This design was run with modified .lib files in place of the original ASAP7 PDK's. Gate delays, capacitances and power were changed (see the excerpt below), so these are not the results of the original ASAP7. The PDK's .lef, .gds and wire RC files are unchanged.

--- config.mk ---
export PLATFORM = asap7
export DESIGN_NAME = cpu_sequencer
export DESIGN_NICKNAME = d
export VERILOG_FILES = /design/src/rtl/cpu_sequencer.sv
export SDC_FILE = /design/constraint.sdc
export NUM_CORES = 1
export LEC_CHECK = 0
export BC_NLDM_LIB_FILES = /design/modified/asap7sc7p5t_AO_RVT_FF_nldm_211120.lib /design/modified/asap7sc7p5t_INVBUF_RVT_FF_nldm_220122.lib /design/modified/asap7sc7p5t_OA_RVT_FF_nldm_211120.lib /design/modified/asap7sc7p5t_SIMPLE_RVT_FF_nldm_211120.lib /design/modified/asap7sc7p5t_SEQ_RVT_FF_nldm_220123.lib
export BUFFER_PORTS_ARGS = -buffer_cell BUFx2_ASAP7_75t_R
export CAP_MARGIN = 40
export CORE_AREA = 2 2 9.6 9.8
export CORNER = BC
export CTS_CLUSTER_SIZE = 30
export DETAILED_ROUTE_END_ITERATION = 10
export DIE_AREA = 0 0 11.6 11.8
export REMOVE_ABC_BUFFERS = 1
export SLEW_MARGIN = 5
export SYNTH_ARGS = -nofsm -noshare
export SYNTH_HDL_FRONTEND = slang
export SYNTH_SLANG_ARGS = --single-unit
--- constraint.sdc ---
# times in ps, capacitances in fF
create_clock -name clk -period 365 [get_ports clk]
set_clock_uncertainty 15 [all_clocks]
set_input_delay 73 -clock clk [delete_from_list [all_inputs] [get_ports clk]]
set_output_delay 73 -clock clk [all_outputs]
set_load 2 [all_outputs]
--- src/rtl/cpu_sequencer.sv ---
// Phase sequencer and control-strobe decoder for the 8-bit accumulator CPU.
// Adds memory wait states, a sticky halt with resume, and a retired-instruction counter.

package typedefs;
   typedef enum logic [7:0] {
      INST_ADDR  = 8'd0,
      INST_FETCH = 8'd1,
      INST_LOAD  = 8'd2,
      IDLE       = 8'd3,
      OP_ADDR    = 8'd4,
      OP_FETCH   = 8'd5,
      ALU_OP     = 8'd6,
      STORE      = 8'd7
   } state_t;

   typedef enum logic [2:0] {
      HLT = 3'd0,
      SKZ = 3'd1,
      ADD = 3'd2,
      AND = 3'd3,
      XOR = 3'd4,
      LDA = 3'd5,
      STO = 3'd6,
      JMP = 3'd7
   } opcodes_t;
endpackage

module cpu_sequencer
   import typedefs::*;
#(
   parameter int unsigned CNT_W = 16
) (
   input  logic             clk,
   input  logic             rst_n,
   input  opcodes_t         opcode,
   input  logic             zero,
   input  logic             mem_ready,
   input  logic             resume,
   output logic             sel,
   output logic             rd,
   output logic             ld_ir,
   output logic             halt,
   output logic             inc_pc,
   output logic             ld_ac,
   output logic             ld_pc,
   output logic             wr,
   output logic             data_e,
   output state_t           state,
   output logic [CNT_W-1:0] instr_count
);

   state_t next_state;
   logic   count_en;
   logic   is_aluop;
   logic   is_sto;
   logic   is_jmp;
   logic   is_skz;
   logic   is_hlt;

   assign is_aluop = (opcode == ADD) || (opcode == AND) || (opcode == XOR) || (opcode == LDA);
   assign is_sto   = (opcode == STO);
   assign is_jmp   = (opcode == JMP);
   assign is_skz   = (opcode == SKZ);
   assign is_hlt   = (opcode == HLT);

   // Phase register
   always_ff @(posedge clk or negedge rst_n) begin
      if (!rst_n) begin
         state <= INST_ADDR;
      end else begin
         state <= next_state;
      end
   end

   // Next phase and strobe decode; a phase holds while its memory access or halt is pending
   always_comb begin
      next_state = state;
      count_en   = 1'b0;
      sel        = 1'b0;
      rd         = 1'b0;
      ld_ir      = 1'b0;
      halt       = 1'b0;
      inc_pc     = 1'b0;
      ld_ac      = 1'b0;
      ld_pc      = 1'b0;
      wr         = 1'b0;
      data_e     = 1'b0;

      case (state)
         INST_ADDR: begin
            sel        = 1'b1;
            next_state = INST_FETCH;
         end
         INST_FETCH: begin
            sel = 1'b1;
            rd  = 1'b1;
            if (mem_ready) begin
               next_state = INST_LOAD;
            end
         end
         INST_LOAD: begin
            sel        = 1'b1;
            rd         = 1'b1;
            ld_ir      = 1'b1;
            next_state = IDLE;
         end
         IDLE: begin
            sel        = 1'b1;
            rd         = 1'b1;
            ld_ir      = 1'b1;
            next_state = OP_ADDR;
         end
         OP_ADDR: begin
            if (is_hlt) begin
               halt   = 1'b1;
               inc_pc = resume;
               if (resume) begin
                  next_state = OP_FETCH;
               end
            end else begin
               inc_pc     = 1'b1;
               next_state = OP_FETCH;
            end
         end
         OP_FETCH: begin
            rd = is_aluop;
            if (!is_aluop || mem_ready) begin
               next_state = ALU_OP;
            end
         end
         ALU_OP: begin
            rd         = is_aluop;
            inc_pc     = is_skz && zero;
            ld_pc      = is_jmp;
            data_e     = is_sto;
            next_state = STORE;
         end
         STORE: begin
            rd     = is_aluop;
            ld_ac  = is_aluop;
            inc_pc = is_jmp;
            ld_pc  = is_jmp;
            wr     = is_sto;
            data_e = is_sto;
            if (!is_sto || mem_ready) begin
               next_state = INST_ADDR;
               count_en   = 1'b1;
            end
         end
         default: begin
            // Unused encodings decode as INST_ADDR
            sel        = 1'b1;
            next_state = INST_FETCH;
         end
      endcase
   end

   // Retired-instruction counter, wraps naturally
   always_ff @(posedge clk or negedge rst_n) begin
      if (!rst_n) begin
         instr_count <= '0;
      end else if (count_en) begin
         instr_count <= instr_count + CNT_W'(1);
      end
   end

endmodule

--- asap7_excerpts/config.mk ---
# Excerpt of asap7/config.mk
# A value set with ?= is a default, which the design's own settings replace.
export DONT_USE_CELLS          = *x1p*_ASAP7* *xp*_ASAP7*
export DONT_USE_CELLS          += SDF* ICG*
export MIN_ROUTING_LAYER       ?= M2
export MIN_CLK_ROUTING_LAYER   ?= M4
export MAX_ROUTING_LAYER       ?= M7
--- asap7_excerpts/tech.lef ---
# Excerpt of asap7/lef/asap7_tech_1x_201209.lef
LAYER M2
  TYPE ROUTING ;
  DIRECTION HORIZONTAL ;
  WIDTH 0.018 ;
  PITCH 0.045 0.036 ;
END M2
LAYER M3
  TYPE ROUTING ;
  DIRECTION VERTICAL ;
  PITCH 0.036 ;
  WIDTH 0.018 ;
END M3
LAYER M4
  TYPE ROUTING ;
  DIRECTION HORIZONTAL ;
  PITCH 0.048 ;
  WIDTH 0.024 ;
END M4
LAYER M5
  TYPE ROUTING ;
  DIRECTION VERTICAL ;
  PITCH 0.048 ;
  WIDTH 0.024 ;
END M5
LAYER M6
  TYPE ROUTING ;
  DIRECTION HORIZONTAL ;
  PITCH 0.064 ;
  WIDTH 0.032 ;
END M6
LAYER M7
  TYPE ROUTING ;
  DIRECTION VERTICAL ;
  PITCH 0.064 ;
  WIDTH 0.032 ;
  TYPE ROUTING ;
  DIRECTION VERTICAL ;
END M7
# Excerpt of asap7/lef/asap7sc7p5t_28_R_1x_220121a.lef
SITE asap7sc7p5t
  CLASS CORE ;
  SIZE 0.054 BY 0.270 ;
END asap7sc7p5t
--- asap7_excerpts/setRC.tcl ---
# Excerpt of asap7/setRC.tcl
# kohm/um and fF/um, for estimates until the routed wires are extracted.
set_layer_rc -layer M2 -resistance 4.62311E-02 -capacitance 1.84542E-01
set_layer_rc -layer M3 -resistance 3.63251E-02 -capacitance 1.53955E-01
set_layer_rc -layer M4 -resistance 2.03083E-02 -capacitance 1.89434E-01
set_layer_rc -layer M5 -resistance 1.93005E-02 -capacitance 1.71593E-01
set_layer_rc -layer M6 -resistance 1.18619E-02 -capacitance 1.76146E-01
set_layer_rc -layer M7 -resistance 1.25311E-02 -capacitance 1.47030E-01
set_wire_rc -signal -resistance 3.23151E-02 -capacitance 1.73323E-01
set_wire_rc -clock -resistance 5.13971E-02 -capacitance 1.44549E-01
--- asap7_excerpts/modified/cells.lib ---
/* modified .lib (not the original values) */
/* Excerpt of the modified library that the flow read. Cells: for some kinds of gate, the type with
   the most total area after synthesis of the first run. It also covers part of the worst setup path
   after synthesis of the first run. Some of that path's arcs have their delay table, with only the
   index points near the path's slews and loads. Where several tables fit an arc's edges, the
   slowest sets its delay; tables that set no delay on this path are left out. The other tables are
   samples, cut to their first index points. All files have the units and conditions of the first.
   Everything else is left out. */
/* /design/modified/asap7sc7p5t_AO_RVT_FF_nldm_211120.lib (modified) */
library (asap7sc7p5t_AO_RVT_FF_nldm_211120) {
  delay_model : table_lookup;
  capacitive_load_unit (1,ff);
  leakage_power_unit : "1pW";
  time_unit : "1ps";
  voltage_unit : "1V";
  nom_voltage : 0.77;
  lu_table_template (delay_template_7x7_x1) {
    variable_1 : input_net_transition;
    variable_2 : total_output_net_capacitance;
  }
  cell (AO21x1_ASAP7_75t_R) {
    area : 0.08748;
    leakage_power () {
      value : 72.1733;
    }
    pin (Y) {
      direction : output;
      function : "(A1 * A2) + (B)";
      max_capacitance : 46.08;
    }
    pin (A1) {
      direction : input;
      capacitance : 0.725409;
    }
    pin (A2) {
      direction : input;
      capacitance : 0.741982;
    }
    pin (B) {
      direction : input;
      capacitance : 0.742322;
    }
  }
  cell (AO21x2_ASAP7_75t_R) {
    area : 0.10206;
    pin (Y) {
      direction : output;
      function : "(A1 * A2) + (B)";
      max_capacitance : 92.16;
      timing () {
        related_pin : "B";
        timing_sense : positive_unate;
        timing_type : combinational;
        when : "(!A1 * A2)";
        cell_fall (delay_template_7x7_x1) {
          index_1 ("10, 20, 40");
          index_2 ("2.88, 5.76");
          values ( \
            "28.3369, 33.7004", \
            "31.2387, 36.5905", \
            "36.2797, 41.6932" \
          );
        }
      }
    }
    pin (A1) {
      direction : input;
      capacitance : 0.724973;
    }
    pin (A2) {
      direction : input;
      capacitance : 0.743603;
    }
    pin (B) {
      direction : input;
      capacitance : 0.743899;
    }
  }
}
/* /design/modified/asap7sc7p5t_INVBUF_RVT_FF_nldm_220122.lib (modified) */
library (asap7sc7p5t_INVBUF_RVT_FF_nldm_211120) {
  lu_table_template (delay_template_7x7_x1) {
    variable_1 : input_net_transition;
    variable_2 : total_output_net_capacitance;
  }
  cell (BUFx2_ASAP7_75t_R) {
    area : 0.0729;
    leakage_power () {
      value : 66.9735;
    }
    pin (Y) {
      direction : output;
      function : "A";
      max_capacitance : 92.16;
    }
    pin (A) {
      direction : input;
      capacitance : 0.594353;
    }
  }
  cell (BUFx3_ASAP7_75t_R) {
    area : 0.08748;
    pin (Y) {
      direction : output;
      function : "A";
      max_capacitance : 92.16;
      timing () {
        related_pin : "A";
        timing_sense : positive_unate;
        timing_type : combinational;
        cell_fall (delay_template_7x7_x1) {
          index_1 ("5, 10");
          index_2 ("5.76, 11.52, 23.04");
          values ( \
            "12.7066, 16.4008, 23.3895", \
            "13.945, 17.6407, 24.6399" \
          );
        }
      }
    }
    pin (A) {
      direction : input;
      capacitance : 0.714318;
    }
  }
  cell (INVx1_ASAP7_75t_R) {
    area : 0.04374;
    leakage_power () {
      value : 31.9639;
    }
    pin (Y) {
      direction : output;
      function : "!A";
      max_capacitance : 46.08;
      timing () {
        related_pin : "A";
        timing_sense : negative_unate;
        timing_type : combinational;
        cell_rise (delay_template_7x7_x1) {
          index_1 ("5, 10");
          index_2 ("0.72, 1.44");
          values ( \
            "6.74396, 9.30826", \
            "8.66312, 11.4919" \
          );
        }
      }
    }
    pin (A) {
      direction : input;
      capacitance : 0.765762;
    }
  }
}
/* /design/modified/asap7sc7p5t_OA_RVT_FF_nldm_211120.lib (modified) */
library (asap7sc7p5t_OA_RVT_FF_nldm_211120) {
  lu_table_template (delay_template_7x7_x1) {
    variable_1 : input_net_transition;
    variable_2 : total_output_net_capacitance;
  }
  cell (OAI21x1_ASAP7_75t_R) {
    area : 0.11664;
    leakage_power () {
      value : 78.7542;
    }
    pin (Y) {
      direction : output;
      function : "(!A1 * !A2) + (!B)";
      max_capacitance : 46.08;
      timing () {
        related_pin : "A1";
        timing_sense : negative_unate;
        timing_type : combinational;
        cell_rise (delay_template_7x7_x1) {
          index_1 ("5, 10, 20");
          index_2 ("0.72, 1.44");
          values ( \
            "10.1401, 12.6883", \
            "12.1423, 14.6505", \
            "15.4837, 18.5861" \
          );
        }
      }
    }
    pin (A1) {
      direction : input;
      capacitance : 1.66054;
    }
    pin (A2) {
      direction : input;
      capacitance : 1.44575;
    }
    pin (B) {
      direction : input;
      capacitance : 1.84771;
    }
  }
}
/* /design/modified/asap7sc7p5t_SIMPLE_RVT_FF_nldm_211120.lib (modified) */
library (asap7sc7p5t_SIMPLE_RVT_FF_nldm_250407) {
  lu_table_template (delay_template_7x7) {
    variable_1 : input_net_transition;
    variable_2 : total_output_net_capacitance;
  }
  power_lut_template (power_template_7x7) {
    variable_1 : input_transition_time;
    variable_2 : total_output_net_capacitance;
  }
  cell (AND2x2_ASAP7_75t_R) {
    area : 0.08748;
    cell_leakage_power : 73.1116;
    leakage_power () {
      value : 73.1116;
    }
    pin (Y) {
      direction : output;
      function : "(A * B)";
      max_capacitance : 92.16;
      timing () {
        related_pin : "A";
        timing_sense : positive_unate;
        timing_type : combinational;
        cell_rise (delay_template_7x7) {
          index_1 ("5, 10");
          index_2 ("1.44, 2.88");
          values ( \
            "11.5812, 13.5643", \
            "12.3543, 14.3354" \
          );
        }
      }
    }
    pin (A) {
      direction : input;
      capacitance : 0.62208;
    }
    pin (B) {
      direction : input;
      capacitance : 0.634712;
    }
  }
  cell (NOR2x1_ASAP7_75t_R) {
    area : 0.08748;
    cell_leakage_power : 42.6618;
    leakage_power () {
      value : 42.6618;
    }
    pin (Y) {
      direction : output;
      function : "(!A * !B)";
      max_capacitance : 46.08;
      timing () {
        related_pin : "A";
        timing_sense : negative_unate;
        timing_type : combinational;
        cell_rise (delay_template_7x7) {
          index_1 ("5, 10");
          index_2 ("0.72, 1.44");
          values ( \
            "8.16867, 10.443", \
            "9.63594, 11.9828" \
          );
        }
      }
    }
    pin (A) {
      direction : input;
      capacitance : 1.65595;
    }
    pin (B) {
      direction : input;
      capacitance : 1.67837;
    }
  }
  cell (OR2x2_ASAP7_75t_R) {
    area : 0.08748;
    pin (Y) {
      direction : output;
      function : "(A) + (B)";
      max_capacitance : 92.16;
      timing () {
        related_pin : "A";
        timing_sense : positive_unate;
        timing_type : combinational;
        cell_fall (delay_template_7x7) {
          index_1 ("5, 10, 20");
          index_2 ("1.44, 2.88");
          values ( \
            "21.4401, 24.6097", \
            "22.9699, 26.1369", \
            "25.8529, 29.0213" \
          );
        }
      }
    }
    pin (A) {
      direction : input;
      capacitance : 0.694684;
    }
    pin (B) {
      direction : input;
      capacitance : 0.692171;
    }
  }
  cell (OR3x1_ASAP7_75t_R) {
    area : 0.08748;
    cell_leakage_power : 84.4558;
    leakage_power () {
      value : 84.4558;
    }
    pin (Y) {
      direction : output;
      function : "(A) + (B) + (C)";
      max_capacitance : 46.08;
      internal_power () {
        related_pin : "C";
        rise_power (power_template_7x7) {
          index_1 ("5, 10");
          index_2 ("0.72, 1.44");
          values ( \
            "0.245503, 0.253537", \
            "0.239391, 0.245779" \
          );
        }
      }
    }
    pin (A) {
      direction : input;
      capacitance : 0.790971;
    }
    pin (B) {
      direction : input;
      capacitance : 0.741956;
    }
    pin (C) {
      direction : input;
      capacitance : 0.781984;
    }
  }
  cell (TIEHIx1_ASAP7_75t_R) {
    area : 0.04374;
    cell_leakage_power : 0.622689;
    leakage_power () {
      value : 0.622689;
    }
    pin (H) {
      direction : output;
      function : "1";
    }
  }
  cell (XNOR2x2_ASAP7_75t_R) {
    area : 0.16038;
    cell_leakage_power : 118.861;
    leakage_power () {
      value : 118.861;
    }
    pin (Y) {
      direction : output;
      function : "(A * B) + (!A * !B)";
      max_capacitance : 92.16;
      timing () {
        related_pin : "B";
        timing_sense : non_unate;
        timing_type : combinational;
        cell_rise (delay_template_7x7) {
          index_1 ("10, 20");
          index_2 ("1.44, 2.88");
          values ( \
            "26.0976, 28.8169", \
            "29.2588, 31.9764" \
          );
        }
      }
      internal_power () {
        related_pin : "B";
        rise_power (power_template_7x7) {
          index_1 ("5, 10");
          index_2 ("1.44, 2.88");
          values ( \
            "1.3197, 1.34052", \
            "1.30709, 1.32667" \
          );
        }
      }
    }
    pin (A) {
      direction : input;
      capacitance : 1.11471;
    }
    pin (B) {
      direction : input;
      capacitance : 1.04477;
    }
  }
}
/* /design/modified/asap7sc7p5t_SEQ_RVT_FF_nldm_220123.lib (modified) */
library (asap7sc7p5t_SEQ_RVT_FF_nldm_220123) {
  lu_table_template (delay_template_7x7) {
    variable_1 : input_net_transition;
    variable_2 : total_output_net_capacitance;
  }
  power_lut_template (passive_power_template_7x1) {
    variable_1 : input_transition_time;
  }
  cell (DFFASRHQNx1_ASAP7_75t_R) {
    area : 0.37908;
    leakage_power () {
      value : 221.178;
    }
    pin (QN) {
      direction : output;
      function : "IQN";
      max_capacitance : 46.08;
      timing () {
        related_pin : "CLK";
        timing_sense : non_unate;
        timing_type : rising_edge;
        cell_fall (delay_template_7x7) {
          index_1 ("5, 10");
          index_2 ("5.76, 11.52");
          values ( \
            "55.826, 71.2064", \
            "57.3457, 72.7255" \
          );
        }
      }
    }
    pin (CLK) {
      direction : input;
      capacitance : 0.633972;
      internal_power () {
        when : "(!D * !RESETN * !SETN * !QN)";
        rise_power (passive_power_template_7x1) {
          index_1 ("5, 10");
          values ( \
            "0.344535, 0.33955" \
          );
        }
      }
    }
    pin (D) {
      direction : input;
      capacitance : 0.785521;
    }
    pin (RESETN) {
      direction : input;
      capacitance : 1.01167;
    }
    pin (SETN) {
      direction : input;
      capacitance : 1.46722;
    }
    ff (IQN,IQNN) {
      clear : "!SETN";
      clocked_on : "CLK";
      next_state : "!D";
      preset : "!RESETN";
    }
  }
}
The following results are with the modified .lib, not the original.
Word level (Yosys, flattened, before mapping):

Cells that the tools add are included.

* $add $sub $neg: 1
* equal/unequal tests: 18
* muxes and demuxes: 19
* reductions and logical operators: 15

Operators by type and width (number)
* 8-bit one-hot mux with 7 select lines: 1
* 8-bit two-way mux: 5
* 8-bit by 3-bit equality test with 1-bit output (second input constant): 4
* 16-bit by 1-bit adder with 16-bit output (second input constant): 1
* 8-bit by 2-bit equality test with 1-bit output (second input constant): 2
* 3-bit equality test (second input constant): 4
* 1-bit two-way mux: 11
* 8-bit by 1-bit equality test with 1-bit output (second input constant): 1
* 3-bit by 2-bit equality test with 1-bit output (second input constant): 2
* 2-bit inequality test (second input constant): 3
* 3-bit OR reduction: 2
* 1-bit logical OR: 5
* 4-bit AND reduction: 1
* 2-bit OR reduction: 2
* 4-bit OR reduction: 1
* 3-bit by 1-bit equality test with 1-bit output (second input constant): 1
* 3-bit zero test: 1
* 3-bit inequality test (second input constant): 1
* 1-bit one-hot mux with 3 select lines: 1
* 1-bit zero test: 2
* 1-bit one-hot mux with 2 select lines: 1
* 1-bit logical AND: 1

* register bits after elaboration: 24
* input port bits: 8
* output and inout bits: 33
* word-level logic and storage cells: 55

Logic depth before layout (Yosys ltp):

Gate-level depths: netlist of the first run.

* word-level depth: 8
* mapped depth: 7
* gate-level depth less buffers: 5

Worst setup path after synthesis of the first run:

Ideal clock, no wire load.

* path type: reg-to-reg
* start: register state[2]
* end: register instr_count[4]
* setup time: 14.7 ps
* arrival: 231.1 ps
* data required time: 335.3 ps
* path slack: 104.2 ps
* cell stages (with the launch flop): 7
* buffers on the path: 1
* period minus slack after synthesis: 260.8 ps
* cells stage by stage: DFFASRHQNx1 > OR3x1 > AO21x2 > OR2x2 > BUFx3 > OR3x1 > XNOR2x2

* word-level cells in the longest chain between the ends: 2

RTL lines
* start, declared: RTL line 48 `output state_t state,`
* start signal, assigned: RTL line 71 `state <= next_state;`
* 8-bit by 3-bit equality test with 1-bit output: RTL line 89 `case (state)`
* 1-bit two-way mux: RTL line 89
* end signal, assigned: RTL line 163 `instr_count <= instr_count + CNT_W'(1);`
* end, declared: RTL line 49 `output logic [CNT_W-1:0] instr_count`

No other way between the ends.
A chain may end at the register's enable or synchronous reset.

Worst setup path in the final report of the first run:

* start: register state[0]
* end: output port halt

* word-level cells in the longest chain between the ends: 2

RTL lines
* 8-bit by 3-bit equality test with 1-bit output: RTL line 89
* 1-bit two-way mux: RTL line 89
* end, declared: RTL line 42 `output logic halt,`

No other way between the ends.

Use of the excerpt's cells after synthesis of the first run:

Instances and area
* DFFASRHQNx1: number 19, area 7.203 sq um
* XNOR2x2: number 11, area 1.764 sq um
* OR3x1: number 13, area 1.137 sq um
* INVx1: number 24, area 1.050 sq um
* AND2x2: number 8, area 0.700 sq um
* BUFx2: number 7, area 0.510 sq um
* OAI21x1: number 4, area 0.467 sq um
* OR2x2: number 5, area 0.437 sq um
* NOR2x1: number 4, area 0.350 sq um
* AO21x1: number 2, area 0.175 sq um
* BUFx3: number 2, area 0.175 sq um
* AO21x2: number 1, area 0.102 sq um
* TIEHIx1: number 1, area 0.044 sq um
* other types (10): number 22, area 2.581 sq um
* all cells: number 123, area 16.694 sq um

Slew, load and delay along the worst setup path after synthesis of the first run:

Ideal clock, no wire load.

* path type: reg-to-reg
* launch clock arrival: 0.0 ps

Arcs
* DFFASRHQNx1: arc CLK to QN, transitions rise to fall, input transition 0.0 ps, fanout 7, output load 7.35 fF, arc delay 58.6 ps, arrival at the output 58.6 ps
* OR3x1: arc A to Y, transitions fall to fall, input transition 47.3 ps, fanout 2, output load 2.40 fF, arc delay 43.0 ps, arrival at the output 101.5 ps
* AO21x2: arc B to Y, transitions fall to fall, input transition 22.6 ps, fanout 4, output load 3.88 fF, arc delay 33.8 ps, arrival at the output 135.3 ps
* OR2x2: arc A to Y, transitions fall to fall, input transition 18.4 ps, fanout 1, output load 0.71 fF, arc delay 23.8 ps, arrival at the output 159.1 ps
* BUFx3: arc A to Y, transitions fall to fall, input transition 8.2 ps, fanout 7, output load 6.93 fF, arc delay 14.3 ps, arrival at the output 173.3 ps
* OR3x1: arc C to Y, transitions fall to fall, input transition 11.3 ps, fanout 2, output load 1.56 fF, arc delay 30.6 ps, arrival at the output 204.0 ps
* XNOR2x2: arc B to Y, transitions fall to rise, input transition 17.1 ps, fanout 1, output load 0.79 fF, arc delay 27.1 ps, arrival at the output 231.1 ps

* arrival: 231.1 ps
* data required time: 335.3 ps
* path slack: 104.2 ps

The following results are with the modified .lib, not the original.
==> results of run 1 <==
logic make-up after synthesis:
kind of cell	count (synthesis)	share of synthesized area, %
other cells	2	0.524
flops	19	43.1
buf+inv	35	12.1
compound gates	11	7.34
xor+xnor	15	14.8
simple gates	41	22.1
area by class of cell:
| cell class | count | area, µm² | share of cell area [%] |
|---|---|---|---|
| Clock inverter | 1 | 0.0729 | 0.345 |
| Inverter | 24 | 1.05 | 4.96 |
| Clock buffer | 3 | 0.219 | 1.03 |
| Sequential cell | 19 | 7.20 | 34.0 |
| Multi-Input combinational cell | 67 | 7.38 | 34.9 |
| Tie cell | 24 | 1.05 | 4.96 |
| Timing Repair Buffer | 35 | 2.55 | 12.1 |
| Tap cell | 56 | 1.63 | 7.72 |
sequential cells by signal, summed over array words and instances, names as in the netlist:
name and count:
instr_count 16, state 3
synthesized netlist by cell type:
library cell             instances
INVx1_ASAP7_75t_R               24
DFFASRHQNx1_ASAP7_75t_R         19
OR3x1_ASAP7_75t_R               13
XNOR2x2_ASAP7_75t_R             11
AND2x2_ASAP7_75t_R               8
BUFx2_ASAP7_75t_R                7
OR4x1_ASAP7_75t_R                6
OR2x2_ASAP7_75t_R                5
AND3x1_ASAP7_75t_R               4
NOR2x1_ASAP7_75t_R               4
OAI21x1_ASAP7_75t_R              4
XNOR2x1_ASAP7_75t_R              4
AO21x1_ASAP7_75t_R               2
BUFx3_ASAP7_75t_R                2
BUFx6f_ASAP7_75t_R               2
AND4x1_ASAP7_75t_R               1
AO21x2_ASAP7_75t_R               1
AO32x1_ASAP7_75t_R               1
AOI22x1_ASAP7_75t_R              1
OA211x2_ASAP7_75t_R              1
OA21x2_ASAP7_75t_R               1
TIEHIx1_ASAP7_75t_R              1
TIELOx1_ASAP7_75t_R              1
placed cells by master (no fill, tap or decap), types with 2 or more instances in the layout:
cell type,n
AND2x2_ASAP7_75t_R,8
AND3x1_ASAP7_75t_R,4
AO21x1_ASAP7_75t_R,2
BUFx2_ASAP7_75t_R,38
DFFASRHQNx1_ASAP7_75t_R,19
INVx1_ASAP7_75t_R,24
NOR2x1_ASAP7_75t_R,4
OAI21x1_ASAP7_75t_R,4
OR2x2_ASAP7_75t_R,5
OR3x1_ASAP7_75t_R,13
OR4x1_ASAP7_75t_R,6
TIEHIx1_ASAP7_75t_R,19
TIELOx1_ASAP7_75t_R,5
XNOR2x1_ASAP7_75t_R,4
XNOR2x2_ASAP7_75t_R,11
metal layers:
| layer | part of all wire (%) | up-vias | routed length, µm |
|---|---|---|---|
| M5 | 4.2 | 0 | 14 |
| M6 | 0 | 0 | 0 |
| M7 | 0 | - | 0 |
| M2 | 39 | 603 | 131 |
| M1 | - | 447 | - |
| M4 | 15 | 16 | 51 |
| M3 | 41 | 55 | 137 |
how the worst max path moves through the flow:
stage | cells after the start | slack (ps) | start | endpoint
2_1_floorplan | 5 | 87 | state[0] | instr_count[14]
3_3_place_gp | 5 | 77 | state[0] | instr_count[14]
3_5_place_dp | 5 | 75 | state[0] | instr_count[13]
4_1_cts | 5 | 48 | state[0] | halt
5_1_grt | 5 | 40 | state[0] | halt
6_report | 5 | 50 | state[0] | halt
critical path, stage by stage (launching register included):
cell and delay [ps]:
DFFASRHQNx1_ASAP7_75t_R 67, INVx1_ASAP7_75t_R 30, OR3x1_ASAP7_75t_R 41, OR4x1_ASAP7_75t_R 37
INVx1_ASAP7_75t_R 9, BUFx2_ASAP7_75t_R 12
through the flow:
| stage | util [%] | std cells | hold slack [ps] |
|---|---|---|---|
| finish | 37.3 | 229 | 31.7 |
| global route | 37.3 | 229 | 31.1 |
| CTS | 37.3 | 229 | 31.8 |
| detailed placement | 36.8 | 225 | 33.0 |
| global placement | 36.8 | 225 | 32.6 |
| floorplan | - | 134 | 36.7 |
power by group:
group	switching [µW]	internal (µW)
combinational	103	106
sequential	46.5	122
clock	30.4	13.0
total	180	241
==> flow_metrics.tcl, run 1 <==
set metrics [dict create \
    status "complete, no violations" \
    routed-via-count 1121 \
    use_m2_pct 5.93 \
    use_m4_pct 2.77 \
    synth-seq-cells 19 \
    crit_arrival_ps 227 \
    fin_worst_setup_slack_ps 50.3 \
    finish.instance_area_um2 21.2 \
    rows 28 \
    grt_usage_pct 3.08 \
    cts_root_buffer_type "BUFx2_ASAP7_75t_R" \
    syn_area_um2 16.7 \
    global_route.peak_usage_layer "M2" \
    place_hpwl_um 284 \
    rr_endpoint "instr_count[14]" \
    rsz0062_at_grt "false" \
    diodes 0 \
    power_density_nw_per_um2 19900 \
    p_leak_uw 0.0105 \
    detail_route.first_pass.iterations 2 \
    synth_to_final_area_change_pct 26.7 \
    cts_max_level 1 \
    timing.critical_path.to_type "output pin" \
    worst_r2r_startpoint "state[0]" \
    timing_max_transition_violations_final 0 \
    cts_resized 0 \
    detail-route-antenna-nets 0 \
    finalSetupViolCount 0 \
    max_freq_mhz 3180 \
    max_cap_violations 0 \
    r2r_setup_slack_ps 72 \
    clock_path_buffers 2 \
    floorplan.die_area_um2 137 \
    final_hold_viol_count 0 \
    tritoncts "done" \
    grt_pass1_wl_um 544 \
    timing_worst_setup_path_type "reg2out" \
    route.final.wire_length_um 335 \
    dpl-instance-area_um2 20.9 \
    fill_cells 314 \
    die_outline_width_um 11.6 \
    hold_class "in2async" \
    path_max_fanout 8 \
    clock_latency_ps 28 \
    worst_slew_pin_slew_ps 65.2 \
    synth_sequential_area_ratio_pct 43.1 \
    gr-usage-m3_pct 5.55 \
    drt_iter0_drc 29 \
    netlist-cell-type-count 23 \
    globalRouteOverflowTotal 0 \
    start_util_pct 29.4 \
    routed_wire_length_per_instance_um 1.46 \
    post_route_minimum_period_ps 315 \
    yosys-top-cells-area "DFFASRHQNx1_ASAP7_75t_R 43%, XNOR2x2_ASAP7_75t_R 11%, OR3x1_ASAP7_75t_R 6.8%" \
    cts_hold_buf 0 \
    numPortBuffers 35 \
    finalSetupTns_ps 0 \
    worst_slew_margin_rel_pct 79.6 \
    die_height_um 11.8 \
    postCtsSetupRepairBufs 0 \
    core_region_area_um2 56.7 \
    final.period_utilization_pct 86.2 \
    count_of_warnings_emitted_by_yosys 1 \
    reg2reg_depth 5 \
    post_synth_inst_count 123 \
    final_net_count 182 \
    drc 0 \
    gp_congestion 0.519 \
    post-synth-top-area-cell "DFFASRHQNx1_ASAP7_75t_R" \
    place_ws_ps 75.0 \
    path_clk_slew_ps 23 \
    worst_setup_path_start_kind "flip-flop" \
    peakVddDrop_mv 2.97 \
    synthDominantCellAreaShare_pct 43.1 \
    route.detailed.vias_per_inst 4.90 \
    post_route_cells_drive_above_1_share_pct 38.2 \
    synth.avg_cell_area_um2 0.136 \
    clock_sink_count 19 \
    grt_max_degree 20 \
    design_power_total_uw 421 \
    worst-endpoint-required_ps 277 \
    boundaryPins 41 \
    tritoncts.num_buffers 3 \
    first_global_vias 1145 \
]
Power figures use the tool's default switching activity.
==> run 2, diff against run 1 <==
--- a/config.mk
+++ b/config.mk
@@ -5,15 +5,17 @@
 export SDC_FILE = /design/constraint.sdc
 export NUM_CORES = 1
 export LEC_CHECK = 0
+export ABC_AREA = 1
 export BC_NLDM_LIB_FILES = /design/modified/asap7sc7p5t_AO_RVT_FF_nldm_211120.lib /design/modified/asap7sc7p5t_INVBUF_RVT_FF_nldm_220122.lib /design/modified/asap7sc7p5t_OA_RVT_FF_nldm_211120.lib /design/modified/asap7sc7p5t_SIMPLE_RVT_FF_nldm_211120.lib /design/modified/asap7sc7p5t_SEQ_RVT_FF_nldm_220123.lib
 export BUFFER_PORTS_ARGS = -buffer_cell BUFx2_ASAP7_75t_R
 export CAP_MARGIN = 40
-export CORE_AREA = 2 2 9.6 9.8
+export CORE_AREA = 2 2 10 10.2
 export CORNER = BC
 export CTS_CLUSTER_SIZE = 30
 export DETAILED_ROUTE_END_ITERATION = 10
-export DIE_AREA = 0 0 11.6 11.8
+export DIE_AREA = 0 0 12 12.2
 export REMOVE_ABC_BUFFERS = 1
+export SKIP_CTS_REPAIR_TIMING = 1
 export SLEW_MARGIN = 5
 export SYNTH_ARGS = -nofsm -noshare
 export SYNTH_HDL_FRONTEND = slang
The following results are with the modified .lib, not the original.
==> flow_metrics.tcl, run 2 <==
set metrics [dict create \
    rr_endpoint "instr_count[14]" \
    dpl-instance-area_um2 23.2 \
    synth_sequential_area_ratio_pct 38.6 \
    timing_worst_setup_path_type "reg2out" \
    status "complete, no violations" \
    tritoncts.num_buffers 3 \
    worstHoldPathCells 2 \
    detail-route-antenna-nets 0 \
    routed_wire_length_per_instance_um 1.43 \
    core_region_area_um2 62.2 \
    route.final.wire_length_um 366 \
    largest-register "instr_count" \
    hold_end "instr_count[13]" \
    final_net_count 207 \
    r2r_setup_slack_ps 143 \
    fin_worst_hold_slack_ps 31.8 \
    max_freq_mhz 3680 \
    p_leak_uw 0.0127 \
    gp_congestion 0.539 \
    grt_usage_pct 3.14 \
    power_density_nw_per_um2 17200 \
    worst_setup_path_start_kind "flip-flop" \
    cts_max_level 1 \
    sequential_cell_area_um2 7.20 \
    crit_arrival_ps 184 \
    route.m4.wl_um 56 \
    detail_route.first_pass.iterations 2 \
    floorplan.die_area_um2 146 \
    hold_class "reg2reg" \
    yosys-top-cells-area "DFFASRHQNx1_ASAP7_75t_R 39%, NAND2x1_ASAP7_75t_R 10%, AND3x1_ASAP7_75t_R 7.5%" \
    drt_iter0_drc 9 \
    timing.critical_path.to_type "output pin" \
    multi_input_gate_area_um2 9.14 \
    timing.critical_path.slowest_stage_cell "DFFASRHQNx1_ASAP7_75t_R" \
    start_util_pct 30.0 \
    netlist-cell-type-count 25 \
    sequentialPowerShare_pct 33.9 \
    critical_path_buf_inv_count 2 \
    dominantRegCellSynth "DFFASRHQNx1_ASAP7_75t_R" \
    boundaryPins 41 \
    globalRouteOverflowTotal 0 \
    worst_path_largest_cell_delay_ps 69 \
    netSwitchingPower_uw 188 \
    post_synth_inst_count 145 \
    finalSetupTns_ps 0 \
    synth.avg_cell_area_um2 0.129 \
    max_cap_violations 0 \
    comb_power_share_pct 54.4 \
    rows 29 \
    clock_sink_count 19 \
    timing.critical_path.max_delay_family "flip-flops" \
    timing_max_transition_violations_final 0 \
    power.switching_fraction_pct 46.3 \
    place_ws_ps 113 \
    diodes 0 \
    final_hold_viol_count 0 \
    route.detailed.vias_per_inst 4.84 \
    path_max_fanout 5 \
    synthArstFlopShare_pct 100 \
    tritoncts "done" \
    peakVddDrop_mv 2.53 \
    grt_pass1_wl_um 606 \
    syn_area_um2 18.7 \
    final.period_utilization_pct 74.4 \
    grt_max_degree 20 \
    first_global_vias 1192 \
    fin_worst_setup_slack_ps 93.5 \
    finalSetupViolCount 0 \
    largest_register_ff_count 16 \
    route.layer.m2.wl_um 146 \
    post-synth-top-area-cell "DFFASRHQNx1_ASAP7_75t_R" \
    reg.largest.list "instr_count x16, state x3" \
    hold_path.startpoint "instr_count[13]" \
    die_height_um 12.2 \
    post_route_minimum_period_ps 272 \
    drc 0 \
    synth_to_final_area_change_pct 25.7 \
    reg2reg_depth 7 \
    count_of_warnings_emitted_by_yosys 1 \
    place_hpwl_um 308 \
    clock_latency_ps 27 \
    synth-seq-cells 19 \
    crit_chain "AND2x2 -> AND2x2 -> INVx1 -> AO21x1 -> NAND2x1 -> BUFx2" \
    power.internal_uw 217 \
    worst_r2r_startpoint "state[1]" \
    synthDominantCellAreaShare_pct 38.6 \
    leading_cell_types_in_the_layout_fill_and_taps_excluded "38 x BUFx2_ASAP7_75t_R, 22 x NAND2x1_ASAP7_75t_R, 20 x INVx1_ASAP7_75t_R" \
    worst-endpoint-required_ps 277 \
    cts_root_buffer_type "BUFx2_ASAP7_75t_R" \
    post_route_cells_drive_above_1_share_pct 38.4 \
    worst_slew_pin_slew_ps 66.1 \
    timing.critical_path.mode_cell "AND2x2_ASAP7_75t_R" \
    wl_m3_um 156 \
    clock_path_buffers 2 \
    path_clk_slew_ps 22 \
    fill_cells 333 \
    layout_commonest_cell "BUFx2_ASAP7_75t_R" \
    worst_slew_margin_rel_pct 79.3 \
    die_outline_width_um 12 \
    routed-via-count 1238 \
    rsz0062_at_grt "false" \
    clockPowerShare_pct 11.6 \
    post-synth-top-count-cell "NAND2x1_ASAP7_75t_R" \
    numPortBuffers 35 \
    synth_top_cells_by_count "22 x NAND2x1_ASAP7_75t_R, 20 x INVx1_ASAP7_75t_R, 19 x DFFASRHQNx1_ASAP7_75t_R" \
    finish.instance_area_um2 23.5 \
]
[run 2: metrics by stage]
stage	util [%]	std cells	total power [µW]
floorplan	-	159	306
global placement	37.3	252	363
detailed placement	37.3	252	363
CTS	37.8	256	409
global route	37.8	256	422
finish	37.8	256	405
[run 2: worst max path at each step]
stage / startpoint / endpoint / depth (start not counted)
floorplan: opcode[2] / rd / 3
global placement: opcode[1] / rd / 5
detailed placement: opcode[1] / rd / 5
CTS: state[1] / inc_pc / 6
global route: state[1] / inc_pc / 6
finish: state[1] / inc_pc / 6
[run 2: cells by family (layout without fill, tap and decap cells)]
| kind of cell | Yosys count | count (layout) | share of synthesized area [%] |
|---|---|---|---|
| compound gates | 8 | 8 | 4.68 |
| simple gates | 69 | 69 | 35.5 |
| buf+inv | 37 | 68 | 12.0 |
| flops | 19 | 19 | 38.6 |
| other cells | 2 | 24 | 0.468 |
| xor+xnor | 10 | 10 | 8.74 |
[run 2: worst reg2reg max path, delay by kind of cell (launching register included)]
kind | cells | stage delay (ps)
AND/OR/NAND/NOR | 6 | 108
buffers and inverters | 1 | 20
flip-flops | 1 | 69
[run 2: power by group through the flow]
stage / Clock (µW) / Combinational [µW] / Sequential (µW)
floorplan: 0 / 168 / 138
global placement: 0 / 224 / 140
detailed placement: 0 / 223 / 140
CTS: 47.6 / 224 / 137
global route: 50.7 / 233 / 139
finish: 47.1 / 220 / 137
[run 2: final cells by class]
class | count | share of cell area (%)
multi-input cells | 87 | 38.9
flip-flops and latches | 19 | 30.7
repair buffers | 35 | 10.9
well taps | 58 | 7.20
inverters | 29 | 6.46
tie cells | 24 | 4.47
clock buffers | 4 | 1.37
[run 2: layer usage]
layer / GRT usage (%) / up-vias / part of all wire [%]
M7: 0 / - / 0
M6: 0 / 0 / 0
M5: 0.720 / 0 / 1.9
M4: 2.84 / 16 / 15
M3: 5.51 / 67 / 43
M2: 6.44 / 649 / 40
M1: - / 506 / -
==> run 3, diff against run 2 <==
==> constraint.sdc (replaced) <==
# times in ps, capacitances in fF
create_clock -name clk -period 240 [get_ports clk]
set_clock_uncertainty 15 [all_clocks]
set_input_delay 48 -clock clk [delete_from_list [all_inputs] [get_ports clk]]
set_output_delay 48 -clock clk [all_outputs]
set_load 2 [all_outputs]
The following results are with the modified .lib, not the original.
==> flow_metrics.tcl, run 3 (synthesis results as in run 2) <==
set metrics [dict create \
    status "complete, no violations" \
    critical_path_buf_inv_count 2 \
    final_net_count 211 \
    p_leak_uw 0.0130 \
    crit_arrival_ps 166 \
    detail-route-antenna-nets 0 \
    power_density_nw_per_um2 26600 \
    numPortBuffers 35 \
    use_m2_pct 6.74 \
    gp_congestion 0.540 \
    dp_cells 252 \
    gr-usage-m3_pct 5.40 \
    post_route_minimum_period_ps 229 \
    start_util_pct 30.0 \
    tritoncts "done" \
    floorplan.die_area_um2 146 \
    r2r_setup_slack_ps 28 \
    core_region_area_um2 62.2 \
    tritoncts.num_buffers 3 \
    first_global_vias 1173 \
    timing_worst_setup_path_type "reg2out" \
    route.final.wire_length_um 368 \
    diodes 0 \
    drt_iter0_drc 27 \
    final.period_utilization_pct 95.5 \
    finalSetupViolCount 0 \
    timing.critical_path.to_type "output pin" \
    postLayoutCoreUtil_pct 38.4 \
    place_hpwl_um 312 \
    path_max_fanout 4 \
    max_freq_mhz 4360 \
    sequential_cell_area_um2 7.20 \
    worst_slew_margin_rel_pct 81.4 \
    wl_m3_um 152 \
    final_hold_viol_count 0 \
    fin_worst_hold_slack_ps 8.43 \
    worst-endpoint-required_ps 177 \
    clock_latency_ps 27 \
    worst_r2r_startpoint "state[1]" \
    worst_setup_path_start_kind "flip-flop" \
    timing.critical_path.slowest_stage_cell "DFFASRHQNx1_ASAP7_75t_R" \
    globalRouteOverflowTotal 0 \
    reg2reg_depth 8 \
    post_route_cells_drive_above_1_share_pct 39.6 \
    timing.critical_path.mode_cell "AND2x2_ASAP7_75t_R" \
    design_power_total_uw 635 \
    boundaryPins 41 \
    clock_path_buffers 2 \
    timing.critical_path.max_delay_family "flip-flops" \
    reg.largest.list "instr_count x16, state x3" \
    multi_input_gate_area_um2 9.14 \
    fill_cells 347 \
    grt_usage_pct 3.15 \
    grt_pass1_wl_um 594 \
    leading_cell_types_in_the_layout_fill_and_taps_excluded "38 x BUFx2_ASAP7_75t_R, 22 x NAND2x1_ASAP7_75t_R, 20 x INVx1_ASAP7_75t_R" \
    cts_max_level 1 \
    largest-register "instr_count" \
    path_clk_slew_ps 20 \
    use_m4_pct 2.52 \
    peakVddDrop_mv 4.27 \
    synth_to_final_area_change_pct 27.9 \
    global_route.peak_usage_layer "M2" \
    largest_register_ff_count 16 \
    rsz0062_at_grt "false" \
    max_cap_violations 0 \
    drc 0 \
    grt_max_degree 20 \
    die_outline_width_um 12 \
    route.m4.wl_um 54 \
    routed_wire_length_per_instance_um 1.42 \
    timing_max_transition_violations_final 0 \
    worst_slew_pin_slew_ps 59.6 \
    detail_route.first_pass.iterations 2 \
    finalSetupTns_ps 0 \
    crit_cells 6 \
    die_height_um 12.2 \
    layout_commonest_cell "BUFx2_ASAP7_75t_R" \
    rr_endpoint "instr_count[14]" \
    finalNonFillerCells 260 \
    clock_sink_count 19 \
    routed-via-count 1233 \
    rows 29 \
    hold_class "in2async" \
    crit_chain "AND2x2 -> AND2x2 -> INVx1 -> AO21x1 -> NAND2x1 -> BUFx2" \
    worst_path_largest_cell_delay_ps 56 \
    route.layer.m2.wl_um 151 \
    cts_root_buffer_type "BUFx2_ASAP7_75t_R" \
    route.detailed.vias_per_inst 4.74 \
]
==> run 3: cell count changes in the layout (fill, tap and decap cells not counted) <==
cell	before	now
BUFx3_ASAP7_75t_R	0	3
BUFx6f_ASAP7_75t_R	0	1
==> run 3: final cells by class <==
cell class | instances | share of cell area, %
tap | 58 | 7.08
multi-input combinational | 87 | 38.3
clock buffer | 4 | 1.34
sequential | 19 | 30.2
inverter | 29 | 6.35
tie | 24 | 4.40
timing repair buffer | 39 | 12.4
==> run 3: stage by stage <==
stage,setup WS [ps],instance area [µm²]
2_1_floorplan,27.6,18.9
3_3_place_gp,27.7,23.2
3_5_place_dp,23.9,23.2
4_1_cts,-4.96,23.5
5_1_grt,5.12,23.9
6_report,10.8,23.9
==> run 3: report_power, final <==
group / switching, µW / internal (µW)
logic: 216 / 160
clock network: 42.4 / 27.5
registers: 27.5 / 161
total: 286 / 349
==> run 3: how the worst max path moves through the flow <==
stage / slack, ps / to / start
floorplan: 28 / instr_count[14] / state[2]
global placement: 28 / instr_count[14] / state[1]
detailed placement: 24 / instr_count[14] / state[0]
CTS: -5 / inc_pc / state[1]
global route: 5 / inc_pc / state[1]
finish: 11 / inc_pc / state[1]
==> run 3: per-layer routing <==
metal	up-vias	part of all wire, %
M5	0	2.4
M4	16	15
M7	-	0
M3	67	41
M6	0	0
M1	513	-
M2	637	41
==> run 3: worst register-to-register path, stage by stage, from the launching register on <==
cell                     delay [ps]
DFFASRHQNx1_ASAP7_75t_R          56
BUFx6f_ASAP7_75t_R               17
INVx5_ASAP7_75t_R                 8
AND3x4_ASAP7_75t_R               19
AND2x4_ASAP7_75t_R               17
AND3x1_ASAP7_75t_R               37
NAND2x1_ASAP7_75t_R              13
NAND2x1_ASAP7_75t_R               9
AND2x4_ASAP7_75t_R               11
